==> config.mk <==
export PLATFORM = asap7
export DESIGN_NAME = rst_seq_gen
export DESIGN_NICKNAME = d
export VERILOG_FILES = /design/src/rtl/rst_seq_gen_pkg.sv /design/src/rtl/rst_seq_gen_bufg.sv /design/src/rtl/rst_seq_gen_sync_chain.sv /design/src/rtl/rst_seq_gen.sv
export SDC_FILE = /design/constraint.sdc
export NUM_CORES = 1
export LEC_CHECK = 0
export ABC_AREA = 1
export BUFFER_PORTS_ARGS = -buffer_cell BUFx2_ASAP7_75t_R
export CORE_UTILIZATION = 59
export CORNER = TC
export CTS_CLUSTER_DIAMETER = 8
export DETAILED_ROUTE_END_ITERATION = 8
export PLACE_DENSITY_LB_ADDON = 0.2
export SYNTH_ARGS = -nofsm -noshare
export SYNTH_HDL_FRONTEND = slang
export SYNTH_SLANG_ARGS = --single-unit
==> constraint.sdc <==
# times in ps, capacitances in fF
create_clock -name CLK -period 324 [get_ports CLK]
set_clock_uncertainty 15 [all_clocks]
set_input_delay 81 -clock CLK [delete_from_list [all_inputs] [get_ports CLK]]
set_output_delay 81 -clock CLK [all_outputs]
set_load 1 [all_outputs]
==> src/rtl/rst_seq_gen_pkg.sv <==
`default_nettype none
// +--------------------------------------------------------------------------+
// | Package     : rst_seq_pkg                                                |
// | Description : Shared types and helpers for the rst_seq_gen reset         |
// |               sequencer: FSM state encoding, counter width helper and    |
// |               the upper bound on the number of reset domains.            |
// | Revision    : 1.0 - initial release                                      |
// +--------------------------------------------------------------------------+
package rst_seq_pkg;

   // Largest supported number of reset outputs.
   localparam int MAX_DOM = 16;

   // Sequencer states.
   typedef enum logic [1:0] {
      ST_HOLD    = 2'd0,
      ST_STRETCH = 2'd1,
      ST_RELEASE = 2'd2,
      ST_RUN     = 2'd3
   } state_t;

   // Width of the shared stretch/gap counter. The counter only ever has to
   // reach max(stretch, gap) - 1, so this leaves one value of headroom.
   function automatic int cnt_w(input int stretch, input int gap);
      int m;
      m = (stretch > gap) ? stretch : gap;
      return (m > 0) ? $clog2(m + 1) : 1;
   endfunction

endpackage : rst_seq_pkg
`default_nettype wire

==> src/rtl/rst_seq_gen_bufg.sv <==
`default_nettype none
// +--------------------------------------------------------------------------+
// | Module      : rst_seq_bufg                                               |
// | Description : Global-buffer cell for one reset output. Behaviourally a   |
// |               straight wire; the attribute asks the implementation flow  |
// |               to place a BUFG on this net.                               |
// | Ports       : i_d  in   flop output to be buffered                       |
// |               o_q  out  buffered reset                                   |
// | Revision    : 1.0 - initial release                                      |
// +--------------------------------------------------------------------------+
module rst_seq_bufg (
   input  logic i_d,
   (* clock_buffer_type = "BUFG" *)
   output logic o_q
);

   assign o_q = i_d;

endmodule : rst_seq_bufg
`default_nettype wire

==> src/rtl/rst_seq_gen_sync_chain.sv <==
`default_nettype none
// +--------------------------------------------------------------------------+
// | Module      : rst_sync_chain                                             |
// | Description : Asynchronous-assert, synchronous-deassert reset chain.     |
// |               A 1 is shifted in on every clock edge while RST is low; the |
// |               internal reset is the inverse of the last stage.           |
// | Ports       : CLK        in   clock                                      |
// |               RST        in   async active-high reset                    |
// |               o_rst_int  out  synchronised internal reset, active-high   |
// | Revision    : 1.0 - initial release                                      |
// +--------------------------------------------------------------------------+
module rst_sync_chain #(
   parameter int STAGES = 2
) (
   input  logic CLK,
   input  logic RST,
   output logic o_rst_int
);

   logic [STAGES-1:0] r_chain;

   always_ff @(posedge CLK or posedge RST) begin
      if (RST) begin
         r_chain <= '0;
      end else begin
         r_chain <= {r_chain[STAGES-2:0], 1'b1};
      end
   end

   assign o_rst_int = ~r_chain[STAGES-1];

endmodule : rst_sync_chain
`default_nettype wire

==> src/rtl/rst_seq_gen.sv <==
`default_nettype none
// +--------------------------------------------------------------------------+
// | Module      : rst_seq_gen                                                |
// | Description : Multi-domain reset sequencer. All outputs assert           |
// |               asynchronously on RST; after synchronised deassertion and  |
// |               a stretch period they release one at a time, bit 0 first,  |
// |               spaced by GAP cycles. SOFT_RST re-runs the sequence.       |
// | Ports       : CLK       in   clock                                       |
// |               RST       in   async active-high reset                     |
// |               SOFT_RST  in   synchronous soft-reset request              |
// |               RST_OUT   out  per-domain resets, active-high [N_DOM]      |
// |               READY     out  all domains released                        |
// |               BUSY      out  release sequence in progress                |
// | Revision    : 1.0 - initial release                                      |
// +--------------------------------------------------------------------------+
module rst_seq_gen
   import rst_seq_pkg::*;
#(
   parameter int N_DOM       = 3,
   parameter int SYNC_STAGES = 2,
   parameter int STRETCH     = 16,
   parameter int GAP         = 4,
   parameter int USE_BUFG    = 1
) (
   input  logic             CLK,
   input  logic             RST,
   input  logic             SOFT_RST,
   output logic [N_DOM-1:0] RST_OUT,
   output logic             READY,
   output logic             BUSY
);

   localparam int c_CW = cnt_w(STRETCH, GAP);
   localparam int c_IW = $clog2(MAX_DOM + 1);

   localparam logic [c_CW-1:0] c_STRETCH_M1 = c_CW'(STRETCH - 1);
   localparam logic [c_CW-1:0] c_GAP_M1     = c_CW'((GAP > 0) ? (GAP - 1) : 0);
   localparam logic [c_IW-1:0] c_LAST_IDX   = c_IW'(N_DOM - 1);
   // With a single domain or no gap, everything releases on the stretch edge.
   localparam bit              c_ALL_AT_ONCE = (N_DOM == 1) || (GAP == 0);

   logic             w_rst_int;

   state_t           r_state;
   state_t           w_state_nxt;
   logic [c_CW-1:0]  r_cnt;
   logic [c_CW-1:0]  w_cnt_nxt;
   logic [c_IW-1:0]  r_idx;
   logic [c_IW-1:0]  w_idx_nxt;
   logic [N_DOM-1:0] r_rst_out;
   logic [N_DOM-1:0] w_rst_out_nxt;
   logic             r_ready;
   logic             w_ready_nxt;
   logic             r_busy;
   logic             w_busy_nxt;

   rst_sync_chain #(
      .STAGES (SYNC_STAGES)
   ) u_sync (
      .CLK       (CLK),
      .RST       (RST),
      .o_rst_int (w_rst_int)
   );

   // State, counter, index and output flops. Every RST_OUT bit is its own
   // flop with async set so it asserts without a clock and never glitches.
   always_ff @(posedge CLK or posedge RST) begin
      if (RST) begin
         r_state   <= ST_HOLD;
         r_cnt     <= '0;
         r_idx     <= '0;
         r_rst_out <= '1;
         r_ready   <= 1'b0;
         r_busy    <= 1'b0;
      end else begin
         r_state   <= w_state_nxt;
         r_cnt     <= w_cnt_nxt;
         r_idx     <= w_idx_nxt;
         r_rst_out <= w_rst_out_nxt;
         r_ready   <= w_ready_nxt;
         r_busy    <= w_busy_nxt;
      end
   end

   always_comb begin
      w_state_nxt   = r_state;
      w_cnt_nxt     = r_cnt;
      w_idx_nxt     = r_idx;
      w_rst_out_nxt = r_rst_out;

      unique case (r_state)
         ST_HOLD: begin
            // SOFT_RST is deliberately ignored until the sync chain releases.
            w_cnt_nxt = '0;
            w_idx_nxt = '0;
            if (!w_rst_int) begin
               w_state_nxt = ST_STRETCH;
            end
         end

         ST_STRETCH: begin
            if (SOFT_RST) begin
               w_rst_out_nxt = '1;
               w_cnt_nxt     = '0;
               w_idx_nxt     = '0;
            end else if (r_cnt == c_STRETCH_M1) begin
               w_cnt_nxt = '0;
               if (c_ALL_AT_ONCE) begin
                  w_rst_out_nxt = '0;
                  w_state_nxt   = ST_RUN;
               end else begin
                  w_rst_out_nxt[0] = 1'b0;
                  w_idx_nxt        = c_IW'(1);
                  w_state_nxt      = ST_RELEASE;
               end
            end else begin
               w_cnt_nxt = r_cnt + c_CW'(1);
            end
         end

         ST_RELEASE: begin
            // A soft reset on a release edge wins: no bit is released.
            if (SOFT_RST) begin
               w_rst_out_nxt = '1;
               w_cnt_nxt     = '0;
               w_idx_nxt     = '0;
               w_state_nxt   = ST_STRETCH;
            end else if (r_cnt == c_GAP_M1) begin
               for (int i = 0; i < N_DOM; i++) begin
                  if (i == int'(r_idx)) begin
                     w_rst_out_nxt[i] = 1'b0;
                  end
               end
               w_cnt_nxt = '0;
               w_idx_nxt = r_idx + c_IW'(1);
               if (r_idx == c_LAST_IDX) begin
                  w_state_nxt = ST_RUN;
               end
            end else begin
               w_cnt_nxt = r_cnt + c_CW'(1);
            end
         end

         ST_RUN: begin
            if (SOFT_RST) begin
               w_rst_out_nxt = '1;
               w_cnt_nxt     = '0;
               w_idx_nxt     = '0;
               w_state_nxt   = ST_STRETCH;
            end
         end

         default: begin
            w_state_nxt = ST_HOLD;
         end
      endcase

      // Status flags are registered from the next state so they change on
      // the same edge as the outputs they describe.
      w_ready_nxt = (w_state_nxt == ST_RUN);
      w_busy_nxt  = (w_state_nxt == ST_STRETCH) || (w_state_nxt == ST_RELEASE);
   end

   assign READY = r_ready;
   assign BUSY  = r_busy;

   for (genvar g = 0; g < N_DOM; g++) begin : g_dom
      if (USE_BUFG != 0) begin : g_bufg
         rst_seq_bufg u_bufg (
            .i_d (r_rst_out[g]),
            .o_q (RST_OUT[g])
         );
      end else begin : g_direct
         assign RST_OUT[g] = r_rst_out[g];
      end
   end

endmodule : rst_seq_gen
`default_nettype wire

After elaboration in Yosys (flattened, before gate mapping)
Index checks and enable logic that the tools add are counted.
- memory bits (writable): 0
- flip-flop bits (word level): 19
- bits in read-only memories: 0
- output and inout port bits: 5
- latch bits: 0
- memories kept: 0
- word-level logic and storage cells: 66
- bitwise logic cells: 0
- mux-type cells: 29
- multipliers: 0
- equality and inequality tests: 18
- shifts and indexed selects: 0
- reduce and logical (&&, ||, !) cells: 8
- divide/modulo/power cells: 0
- magnitude comparators: 0
- add/sub/neg operators: 2
- operators with widths (kind ; count):
    $mux W5 ; 9
    $pmux W5 S4 ; 2
    $mux W2 ; 8
    $ne A3 B3 Y1 const B ; 5
    $reduce_and A5 Y1 ; 3
    $add A5 B1 Y5 const B ; 2
    $eq A5 B2 Y1 const B ; 2
    $mux W3 ; 3
    $pmux W3 S3 ; 1
    $eq A2 B2 Y1 const B ; 4
    $pmux W2 S4 ; 1
    $eq A2 B5 Y1 const A ; 1
    $eq A3 B5 Y1 const A ; 1
    $eq A5 B4 Y1 const B ; 1
    $logic_not A5 Y1 ; 1
    $mux W1 ; 5
    $eq A2 B1 Y1 const B ; 2
    $ne A2 B2 Y1 const B ; 2
    $reduce_and A3 Y1 ; 1
    $reduce_bool A3 Y1 ; 1
    $logic_not A2 Y1 ; 1
    $logic_or A1 B1 Y1 ; 1

Longest topological paths before layout
Gate-level depths: netlist of the first run.
- depth after elaboration: 7
- gate-level depth with buffers: 8

Cells and area by module
From an unflattened synthesis of the first run, not the netlist that was laid out.
- cell total of the unflattened synthesis: 131
- area total of the unflattened synthesis: 18.794 µm²
- by module, submodules not included (module ; cells each ; sequential area each (µm²) ; area each (µm²) ; instances):
    rst_seq_gen ; 123 ; 6.444 ; 17.627 ; 1
    rst_sync_chain ; 5 ; 0.758 ; 0.948 ; 1
    rst_seq_bufg ; 1 ; 0.000 ; 0.073 ; 3

Worst setup path after synthesis of the first run
Ideal clock, no wire load.
- path type: in2reg
- from: in SOFT_RST
- to: reg r_idx[1]
- path buffers: 2
- setup time: 23.8 ps
- cell stages on the path: 8
- data required time: 285.2 ps
- arrival: 229.9 ps
- setup slack: 55.3 ps
- cells stage by stage: BUFx6f -> NOR2x2 -> AND2x2 -> INVx2 -> NAND3x1 -> BUFx6f -> NAND2x1 -> OAI21x1
- cells in the longest elaborated chain, start to end: 2
- RTL lines (element ; line ; RTL):
    from (decl) ; rst_seq_gen.sv:27 ; input logic SOFT_RST,
    $mux W5 (tied with other cells) ; rst_seq_gen.sv:123 ; if (SOFT_RST) begin
    $pmux W5 S4 or $reduce_and A3 Y1 (tied branches) ; - ;
    to (signal assigned) ; rst_seq_gen.sv:78 ; r_idx <= w_idx_nxt;
    to (decl) ; rst_seq_gen.sv:48 ; logic [c_IW-1:0] r_idx;
Several ways; a longest one is shown, not always the timed one.
A chain may end at the register's enable or synchronous reset.

Final worst setup path of the first run
- from: reg r_state[0]
- to: reg r_cnt[2]
- cells in the longest elaborated chain, start to end: 2
- RTL lines (element ; line ; RTL):
    from (decl) ; rst_seq_gen.sv:44 ; state_t r_state;
    from (signal assigned) ; rst_seq_gen.sv:76 ; r_state <= w_state_nxt;
    $eq A2 B2 Y1 (tied with other cells) ; rst_seq_gen.sv:91 ; unique case (r_state)
    $pmux W5 S4 or $ne A2 B2 Y1 (tied branches) ; - ;
    to (signal assigned) ; rst_seq_gen.sv:77 ; r_cnt <= w_cnt_nxt;
    to (decl) ; rst_seq_gen.sv:46 ; logic [c_CW-1:0] r_cnt;
Several ways; a longest one is shown, not always the timed one.

==> results of run 1 <==
through the flow:
step / setup slack [ps] / area (um2) / util / power [mW] / instances
final: 32.21 / 19.76 / 0.7132 / 0.1417 / 193
after global routing: 22.63 / 19.76 / 0.7132 / 0.1469 / 193
after CTS: 34.04 / 19.76 / 0.7132 / 0.1422 / 193
after detailed placement: 16.54 / 19.46 / 0.7026 / 0.1102 / 189
after global placement: 20.91 / 19.46 / 0.7026 / 0.1095 / 189
after floorplan: 55.27 / 18.30 / - / 0.1066 / 148
synthesized netlist by cell type, drive strengths merged:
cell       number
OAI21          18
XOR2            2
TIEHI           1
AO21            5
AND3            4
NOR3            2
AOI21           4
BUF             8
DFFASRHQN      19
OA21            2
NAND2          18
NAND3           4
INV            26
AND2            4
OR3             4
NOR2            8
power by group through the flow:
stage               sequential, mW  clock [mW]  combinational [mW]
floorplan                   0.0646           0              0.0420
global placement            0.0668           0              0.0427
detailed placement          0.0669           0              0.0433
CTS                         0.0652      0.0335              0.0436
global route                0.0656      0.0354              0.0459
finish                      0.0652      0.0331              0.0435
cell families (layout without fill, tap and decap cells):
kind of cell           Yosys count  count (layout)  synth area share
AO/OA/AOI/OAI                   29              29            0.1836
XOR/XNOR                         2               2           0.01920
buffers and inverters           34              41            0.1152
flip-flops                      19              19            0.4124
other                            1              20          0.002504
AND/OR/NAND/NOR                 44              44            0.2671
cell type report:
cell class | count | area [um2]
Clock buffer | 4 | 0.2916
Sequential cell | 19 | 7.203
Tap cell | 38 | 1.108
Tie cell | 20 | 0.8748
Timing Repair Buffer | 11 | 0.8602
Inverter | 26 | 1.210
Fill cell | 134 | 7.946
Multi-Input combinational cell | 75 | 8.209
final timing paths:
path / end / slack [ps] / depth (start not counted) / from
worst max-delay path: r_cnt[2] / 32 / 5 / r_state[0]
worst min-delay path: u_sync.r_chain[1] / 32 / 1 / u_sync.r_chain[0]
worst max register to register: r_cnt[2] / 32 / 5 / r_state[0]
worst min register to register: u_sync.r_chain[1] / 32 / 1 / u_sync.r_chain[0]
max in group asynchronous: r_rst_out[2] / 165 / 2 / RST
min in group asynchronous: BUSY / 54 / 2 / RST
registers in the layout, summed over array words and instances (netlist names):
register,cells
READY,1
r_state,2
r_rst_out,3
u_sync.r_chain,2
BUSY,1
r_cnt,5
r_idx,5
per-layer routing:
metal  global-route usage  part of all wire  up-vias
M4                0.01522             0.049        8
M1                      -                 -      422
M7                      0                 0        -
M3                 0.1382              0.56       33
M2                 0.1380              0.37      581
M6                      0                 0        0
M5                0.01700             0.019        0
==> metrics.cfg, run 1 <==
[clock_tree]
clk_pin_slew_worst_paths_ps=31
cts_setup_buffers=0
clock-root-buffer=BUFx2
cts.repair.resized=0
cts_hold_buffers=0
htree_levels=1
cts_tree=built
clk_latency_ps=45
cts_made_buffers=3
clockBufferDepth=2
cts.sinks=19

[sta]
hold_viol_final=0
period_needed_ps=291.8
setup_violations=0
fin_crit_sh=0.9006
maxSlewHeadroom=0.4727
hold_ws_ps=31.51
worstMarginPinSlew_ps=168.7
rsz0062_at_grt=false
finalSetupTns_ps=0
slew_viol_final=0
fmax_mhz=3427

[finish]
nNetsFinal=159
layout_commonest_cell=INVx1
drive_gt1_frac=0.1871
antenna_cells=0
area_delta_synth_final_pct=13.10
layout_common_cells=INVx1 (23), TIEHIx1 (20), DFFASRHQNx1 (19)

[logic_synthesis]
netlist_area_um2=17.47
synthCells=129
syn_avg_cell_area_um2=0.1354
synth-seq-area-share=0.4124
synth_cell_types=21
ys_ff_latch=19
yosysTopAreaCellShare=0.4124
yosys-top-cells-area=DFFASRHQNx1 (41%), OAI21x1 (12%), NAND2x1 (9.0%)
yosys_warnings=1
yosysTopAreaCell=DFFASRHQNx1

[drt]
wirelength_um=263
route.m3.wl_um=147
vias=1044
drt_iter0_markers=9
wl_per_cell_um=1.363
viasPerCell=5.409
wl_m2_um=96
route.detailed.drc=0
wl_m4_um=13
drt_pass1_iterations=3
ant_nets=0

[critical_path]
crit_path_end_kind=flop
cp_data_required_time_ps=338
crit_slowest_cell=DFFASRHQNx1
start_kind=flop
crit_chain=INVx4 > NOR3x2 > OAI21x1 > NAND3x1 > AND3x1
arrival_ps=305
crit_fanout=9
critPathTopFamily=simple AND/OR/NAND/NOR gates
crit_type=flop to flop
slowest_delay_ps=95
critPathBufInv=1

[die]
io_pins=8
start_util=0.6305
die_w_um=7.441
dieHeight_um=7.441
design.core.area_um2=27.70
dieArea_um2=55.37
rows=19

[min_path]
worstHoldPathType=flop to flop

[power_and_ir_drop]
p_int_mw=0.08614
pwr-share-clk=0.233
switching_share=0.3921
p_sw_mw=0.05557
p_per_area_nw_per_um2=7174
p_comb_frac=0.307
seqPwrFrac=0.460
ir_worst_vdd_mv=3.554
power_leakage_nw=13.66

[global_routing]
grt_usage=0.06372
grt_max_degree=20
grt.overflow.total=0
grt_first_pass_wirelength_um=459
grt_pass1_vias=1005

[place]
hpwl_um=214.7
io_buffers=7
gp_congestion=0.4862

[status]
outcome=complete, no violations

[job]
drv_cap=0

Power figures use the tool's default switching activity.
==> run 2, diff against run 1 <==
CORE_UTILIZATION = 35   (was 59)
==> run 2 against run 1 <==
Largest cell class unchanged; cell count up 7.3%; register-to-register slack worse by 5 ps; count of clock-buffer cells in the layout unchanged; critical endpoint is now r_idx[2]; worst hold slack worse by 3.0 ps; sequential share of layout area down 0.94 points.
==> metrics.cfg, run 2 (synthesis gave the netlist of run 1 again) <==
[power_and_ir_drop]
ir_worst_vdd_mv=1.489
power_leakage_nw=13.87
p_per_area_nw_per_um2=7061
total_power_mw=0.1432

[clock_tree]
cts_tree=built
cts.sinks=19
cts_made_buffers=3
cts_setup_buffers=0
clk_pin_slew_worst_paths_ps=33
clk_latency_ps=47
clock-root-buffer=BUFx2
cts_hold_buffers=0
clockBufferDepth=2
htree_levels=1
cts.repair.resized=0

[job]
drv_cap=0

[critical_path]
crit_path_end_kind=flop
crit_slowest_cell=DFFASRHQNx1
r2r_slack_ps=28
r2r-end=r_idx[2]
startpoint=r_state[1]
cp_data_required_time_ps=338
r2r_cells=6
arrival_ps=311
crit_chain=INVx2 > NOR3x2 > OAI21x1 > NAND3x1 > BUFx3 > OAI21x1
critPathBufInv=2
crit_fanout=10
start_kind=flop
crit_path_frequent_cell=OAI21x1
slowest_delay_ps=93
critPathTopFamily=flip-flops
r2r_start=r_state[1]
crit_type=flop to flop

[die]
dieHeight_um=9.064
start_util=0.3686
design.core.area_um2=47.39
io_pins=8
die_w_um=9.064
dieArea_um2=82.16
rows=25

[finish]
reg.largest.list=r_cnt: 5 flops, r_idx: 5 flops, r_rst_out: 3 flops
layout_commonest_cell=INVx1
drive_gt1_frac=0.1975
fill_cells=254
nNetsFinal=161
layout_common_cells=INVx1 (23), TIEHIx1 (20), DFFASRHQNx1 (19)
antenna_cells=0
area_delta_synth_final_pct=16.11

[place]
io_buffers=7
hpwl_um=216.5
gp_congestion=0.4799

[drt]
drt_iter0_markers=34
viasPerCell=5.251
top_layer=M5
route.m3.wl_um=133
route.detailed.drc=0
wirelength_um=271
wl_m4_um=23
ant_nets=0
wl_per_cell_um=1.309
vias=1087
drt_pass1_iterations=2
wl_m2_um=109

[sta]
fmax_mhz=3373
rsz0062_at_grt=false
period_needed_ps=296.4
fin_crit_sh=0.9149
finalSetupTns_ps=0
slew_viol_final=0
worstMarginPinSlew_ps=106.7
hold_viol_final=0
setup_violations=0
maxSlewHeadroom=0.6666

[global_routing]
grt_max_degree=20
grt_usage=0.04575
grt_first_pass_wirelength_um=462
grt.overflow.total=0
grt_pass1_vias=1027

[min_path]
min_from=u_sync.r_chain[0]
worstHoldPathType=flop to flop
hold_end=u_sync.r_chain[1]
hold-path-cell-count=1

[status]
outcome=complete, no violations

-- run 2: changes by cell type in the layout (fill, tap and decap cells not counted) --
cell	delta
BUFx3	+2
-- run 2: where the power goes --
part           total [mW]  internal [mW]  switching (mW)  leakage, nW
Combinational      0.0436         0.0170          0.0266         10.5
Clock              0.0344         0.0126          0.0218        0.273
Sequential         0.0652         0.0573         0.00790         3.11
-- run 2: worst register-to-register path, stage delays in order, from the launching register on --
cell,delay (ps)
DFFASRHQNx1,93
INVx2,29
NOR3x2,24
OAI21x1,23
NAND3x1,43
BUFx3,40
OAI21x1,14
-- run 2: worst max-delay path by stage --
| stage | endpoint | cells after the start |
|---|---|---|
| floorplan | r_idx[1] | 8 |
| global placement | r_idx[2] | 6 |
| detailed placement | r_rst_out[0] | 6 |
| CTS | r_rst_out[0] | 6 |
| global route | r_rst_out[0] | 6 |
| finish | r_idx[2] | 6 |
-- run 2: layout make-up --
class	count	area, um2	share of cell area
Tie cell	20	0.8748	0.04313
Inverter	26	1.210	0.05967
Timing Repair Buffer	13	1.035	0.05104
Tap cell	50	1.458	0.07189
Sequential cell	19	7.203	0.3551
Multi-Input combinational cell	75	8.209	0.4047
Clock buffer	4	0.2916	0.01438
-- run 2: layer usage --
metal / track usage / vias to the layer above
M1: - / 427
M2: 0.1018 / 609
M3: 0.09058 / 45
M4: 0.01551 / 6
M5: 0.01461 / 0
M6: 0 / 0
M7: 0 / -
-- run 2: through the flow --
step	hold WS [ps]	setup WS (ps)	utilization	instance area (um2)	instances
4_1_cts	28.58	25.67	0.4280	20.28	207
6_report	28.54	27.57	0.4280	20.28	207
3_3_place_gp	32.37	17.35	0.4218	19.99	203
5_1_grt	28.67	16.68	0.4280	20.28	207
2_1_floorplan	31.63	55.27	-	18.30	148
3_5_place_dp	32.68	14.75	0.4218	19.99	203
==> run 3, diff against run 2 <==
--- a/config.mk
+++ b/config.mk
@@ -9,2 +9,4 @@
 export BUFFER_PORTS_ARGS = -buffer_cell BUFx2_ASAP7_75t_R
+export CELL_PAD_IN_SITES_DETAIL_PLACEMENT = 1
+export CELL_PAD_IN_SITES_GLOBAL_PLACEMENT = 1
 export CORE_UTILIZATION = 35
@@ -16,2 +18,4 @@
 export SYNTH_HDL_FRONTEND = slang
+export SYNTH_HIERARCHICAL = 1
+export SYNTH_MINIMUM_KEEP_SIZE = 0
 export SYNTH_SLANG_ARGS = --single-unit
==> constraint.sdc (replaced) <==
# times in ps, capacitances in fF
create_clock -name CLK -period 324 [get_ports CLK]
set_clock_uncertainty 15 [all_clocks]
set_input_delay 16.2 -clock CLK [delete_from_list [all_inputs] [get_ports CLK]]
set_output_delay 16.2 -clock CLK [all_outputs]
set_load 1 [all_outputs]
==> run 3 against run 2 <==
Setup slack worse by 7.6 ps; sequential share of layout area fell by 1.8 points; area after synthesis increased by 7.6%; critical path type unchanged.
==> metrics.cfg, run 3 <==
[status]
outcome=complete, no violations

[logic_synthesis]
netlist_area_um2=18.79
synthCells=131
synthAdderAreaFrac=0
yosys_warnings=36
syn_avg_cell_area_um2=0.1435
ys_ff_latch=19
synth-simple-area-share=0.2925
synth-seq-area-share=0.3832
synth-compound-area-share=0.1753
synth_common_cells=DFFASRHQNx1 (19), INVx1 (19), OAI21x1 (12)
synth_cell_types=28
synth_xor_area_frac=0.008534
yosysTopAreaCellShare=0.3832
yosys-top-cells-area=DFFASRHQNx1 (38%), OAI21x1 (7.4%), BUFx12f (5.6%)
async_flop_share=1.000
synth_ff_type=DFFASRHQNx1
yosysTopAreaCell=DFFASRHQNx1
synth_comb_area_leader=simple AND/OR/NAND/NOR gates

[clock_tree]
htree_levels=1
clk_latency_ps=46
cts_tree=built
clk_pin_slew_worst_paths_ps=35
cts.sinks=19
cts_made_buffers=3
clockBufferDepth=2
cts_setup_buffers=0
cts_hold_buffers=5
cts.repair.resized=0
clock-root-buffer=BUFx2

[drt]
drt_iter0_markers=31
wl_per_cell_um=1.430
ant_nets=0
vias=1126
viasPerCell=5.262
wirelength_um=306
route.detailed.drc=0
drt_pass1_iterations=2

[sta]
period_needed_ps=304.1
hold_ws_ps=1.605
setup_ws_ps=19.94
finalSetupTns_ps=0
worstMarginPinSlew_ps=105.2
slew_viol_final=0
setup_violations=0
rsz0062_at_grt=false
fin_crit_sh=0.9385
maxSlewHeadroom=0.6713
fmax_mhz=3289
hold_viol_final=0

[place]
hpwl_um=247.9
gp_congestion=0.5081
place_ws_ps=21.69
io_buffers=7
dp_cells=205

[finish]
area_delta_synth_final_pct=13.57
layout.cells.non_filler=214
reg.largest.list=r_cnt: 5 flops, r_idx: 5 flops, r_rst_out: 3 flops
layout_common_cells=TIEHIx1 (20), DFFASRHQNx1 (19), INVx1 (19)
utilization=0.4171
antenna_cells=0
layout_commonest_cell=TIEHIx1
fill_cells=327
drive_gt1_frac=0.2654
nNetsFinal=166

[global_routing]
grt_max_degree=13
grt_usage=0.04659
grt_first_pass_wirelength_um=518
grt.overflow.total=0
grt_pass1_vias=1098

[critical_path]
crit_type=flop to flop
critPathTopFamily=flip-flops
crit_chain=INVx5 > NOR3x2 > OAI21x1 > NAND3x2 > OAI21x1 > NAND2x1
crit_fanout=12
crit_path_end_kind=flop
crit_slowest_cell=DFFASRHQNx1
arrival_ps=318
crit_path_frequent_cell=OAI21x1
start_kind=flop
critPathBufInv=1
cp_data_required_time_ps=338
slowest_delay_ps=98

[die]
dieHeight_um=9.327
design.core.area_um2=51.18
rows=26
start_util=0.3672
io_pins=8
dieArea_um2=86.99
die_w_um=9.327

[power_and_ir_drop]
p_per_area_nw_per_um2=6309
power_leakage_nw=14.64
ir_worst_vdd_mv=1.466

[min_path]
worstHoldPathType=primary input to flop

[job]
drv_cap=0

run 3: tightest hold or removal path, cell delays in order:
cell and delay, ps:
BUFx2 13, BUFx2 27, AOI211x1 25
run 3: layout make-up:
cell class	count	area (um2)	area share
repair buffers	16	1.225	0.05738
inverters	25	1.283	0.06011
tie cells	20	0.8748	0.04098
flip-flops and latches	19	7.203	0.3374
well taps	52	1.516	0.07104
clock buffers	4	0.2916	0.01366
multi-input cells	78	8.952	0.4194
run 3: where the power goes:
| group | switching [mW] | leakage, nW | total, mW | internal (mW) |
|---|---|---|---|---|
| logic | 0.0204 | 11.2 | 0.0343 | 0.0139 |
| registers | 0.00843 | 3.13 | 0.0651 | 0.0567 |
| clock network | 0.0227 | 0.273 | 0.0353 | 0.0126 |
| total | 0.0515 | 14.6 | 0.135 | 0.0832 |
run 3: through the flow:
step | area (um2) | power, mW
4_1_cts | 21.35 | 0.1355
5_1_grt | 21.35 | 0.1394
2_1_floorplan | 19.58 | 0.09762
3_5_place_dp | 20.69 | 0.1002
6_report | 21.35 | 0.1347
3_3_place_gp | 20.69 | 0.1002
run 3: worst paths after layout:
check                             startpoint                end  slack (ps)  depth (start not counted)
max                               r_state[0]       r_rst_out[0]          20                          6
min                                 SOFT_RST              READY           2                          3
max reg2reg                       r_state[0]       r_rst_out[0]          20                          6
min reg2reg                u_sync/r_chain[0]  u_sync/r_chain[1]          36                          1
max in group asynchronous                RST           r_cnt[1]         206                          6
min in group asynchronous                RST  u_sync/r_chain[1]          13                          6
run 3: cell families after synthesis:
kind of cell | Yosys count
AND/OR/NAND/NOR | 47
buffers and inverters | 32
AO/OA/AOI/OAI | 30
flip-flops | 19
other | 2
XOR/XNOR | 1
run 3: metal layers:
| layer | track usage | wire [um] | share of wire |
|---|---|---|---|
| M5 | 0.01028 | 3 | 0.0098 |
| M6 | 0 | 0 | 0 |
| M4 | 0.01266 | 15 | 0.049 |
| M7 | 0 | 0 | 0 |
| M2 | 0.1050 | 131 | 0.43 |
| M3 | 0.09736 | 155 | 0.51 |
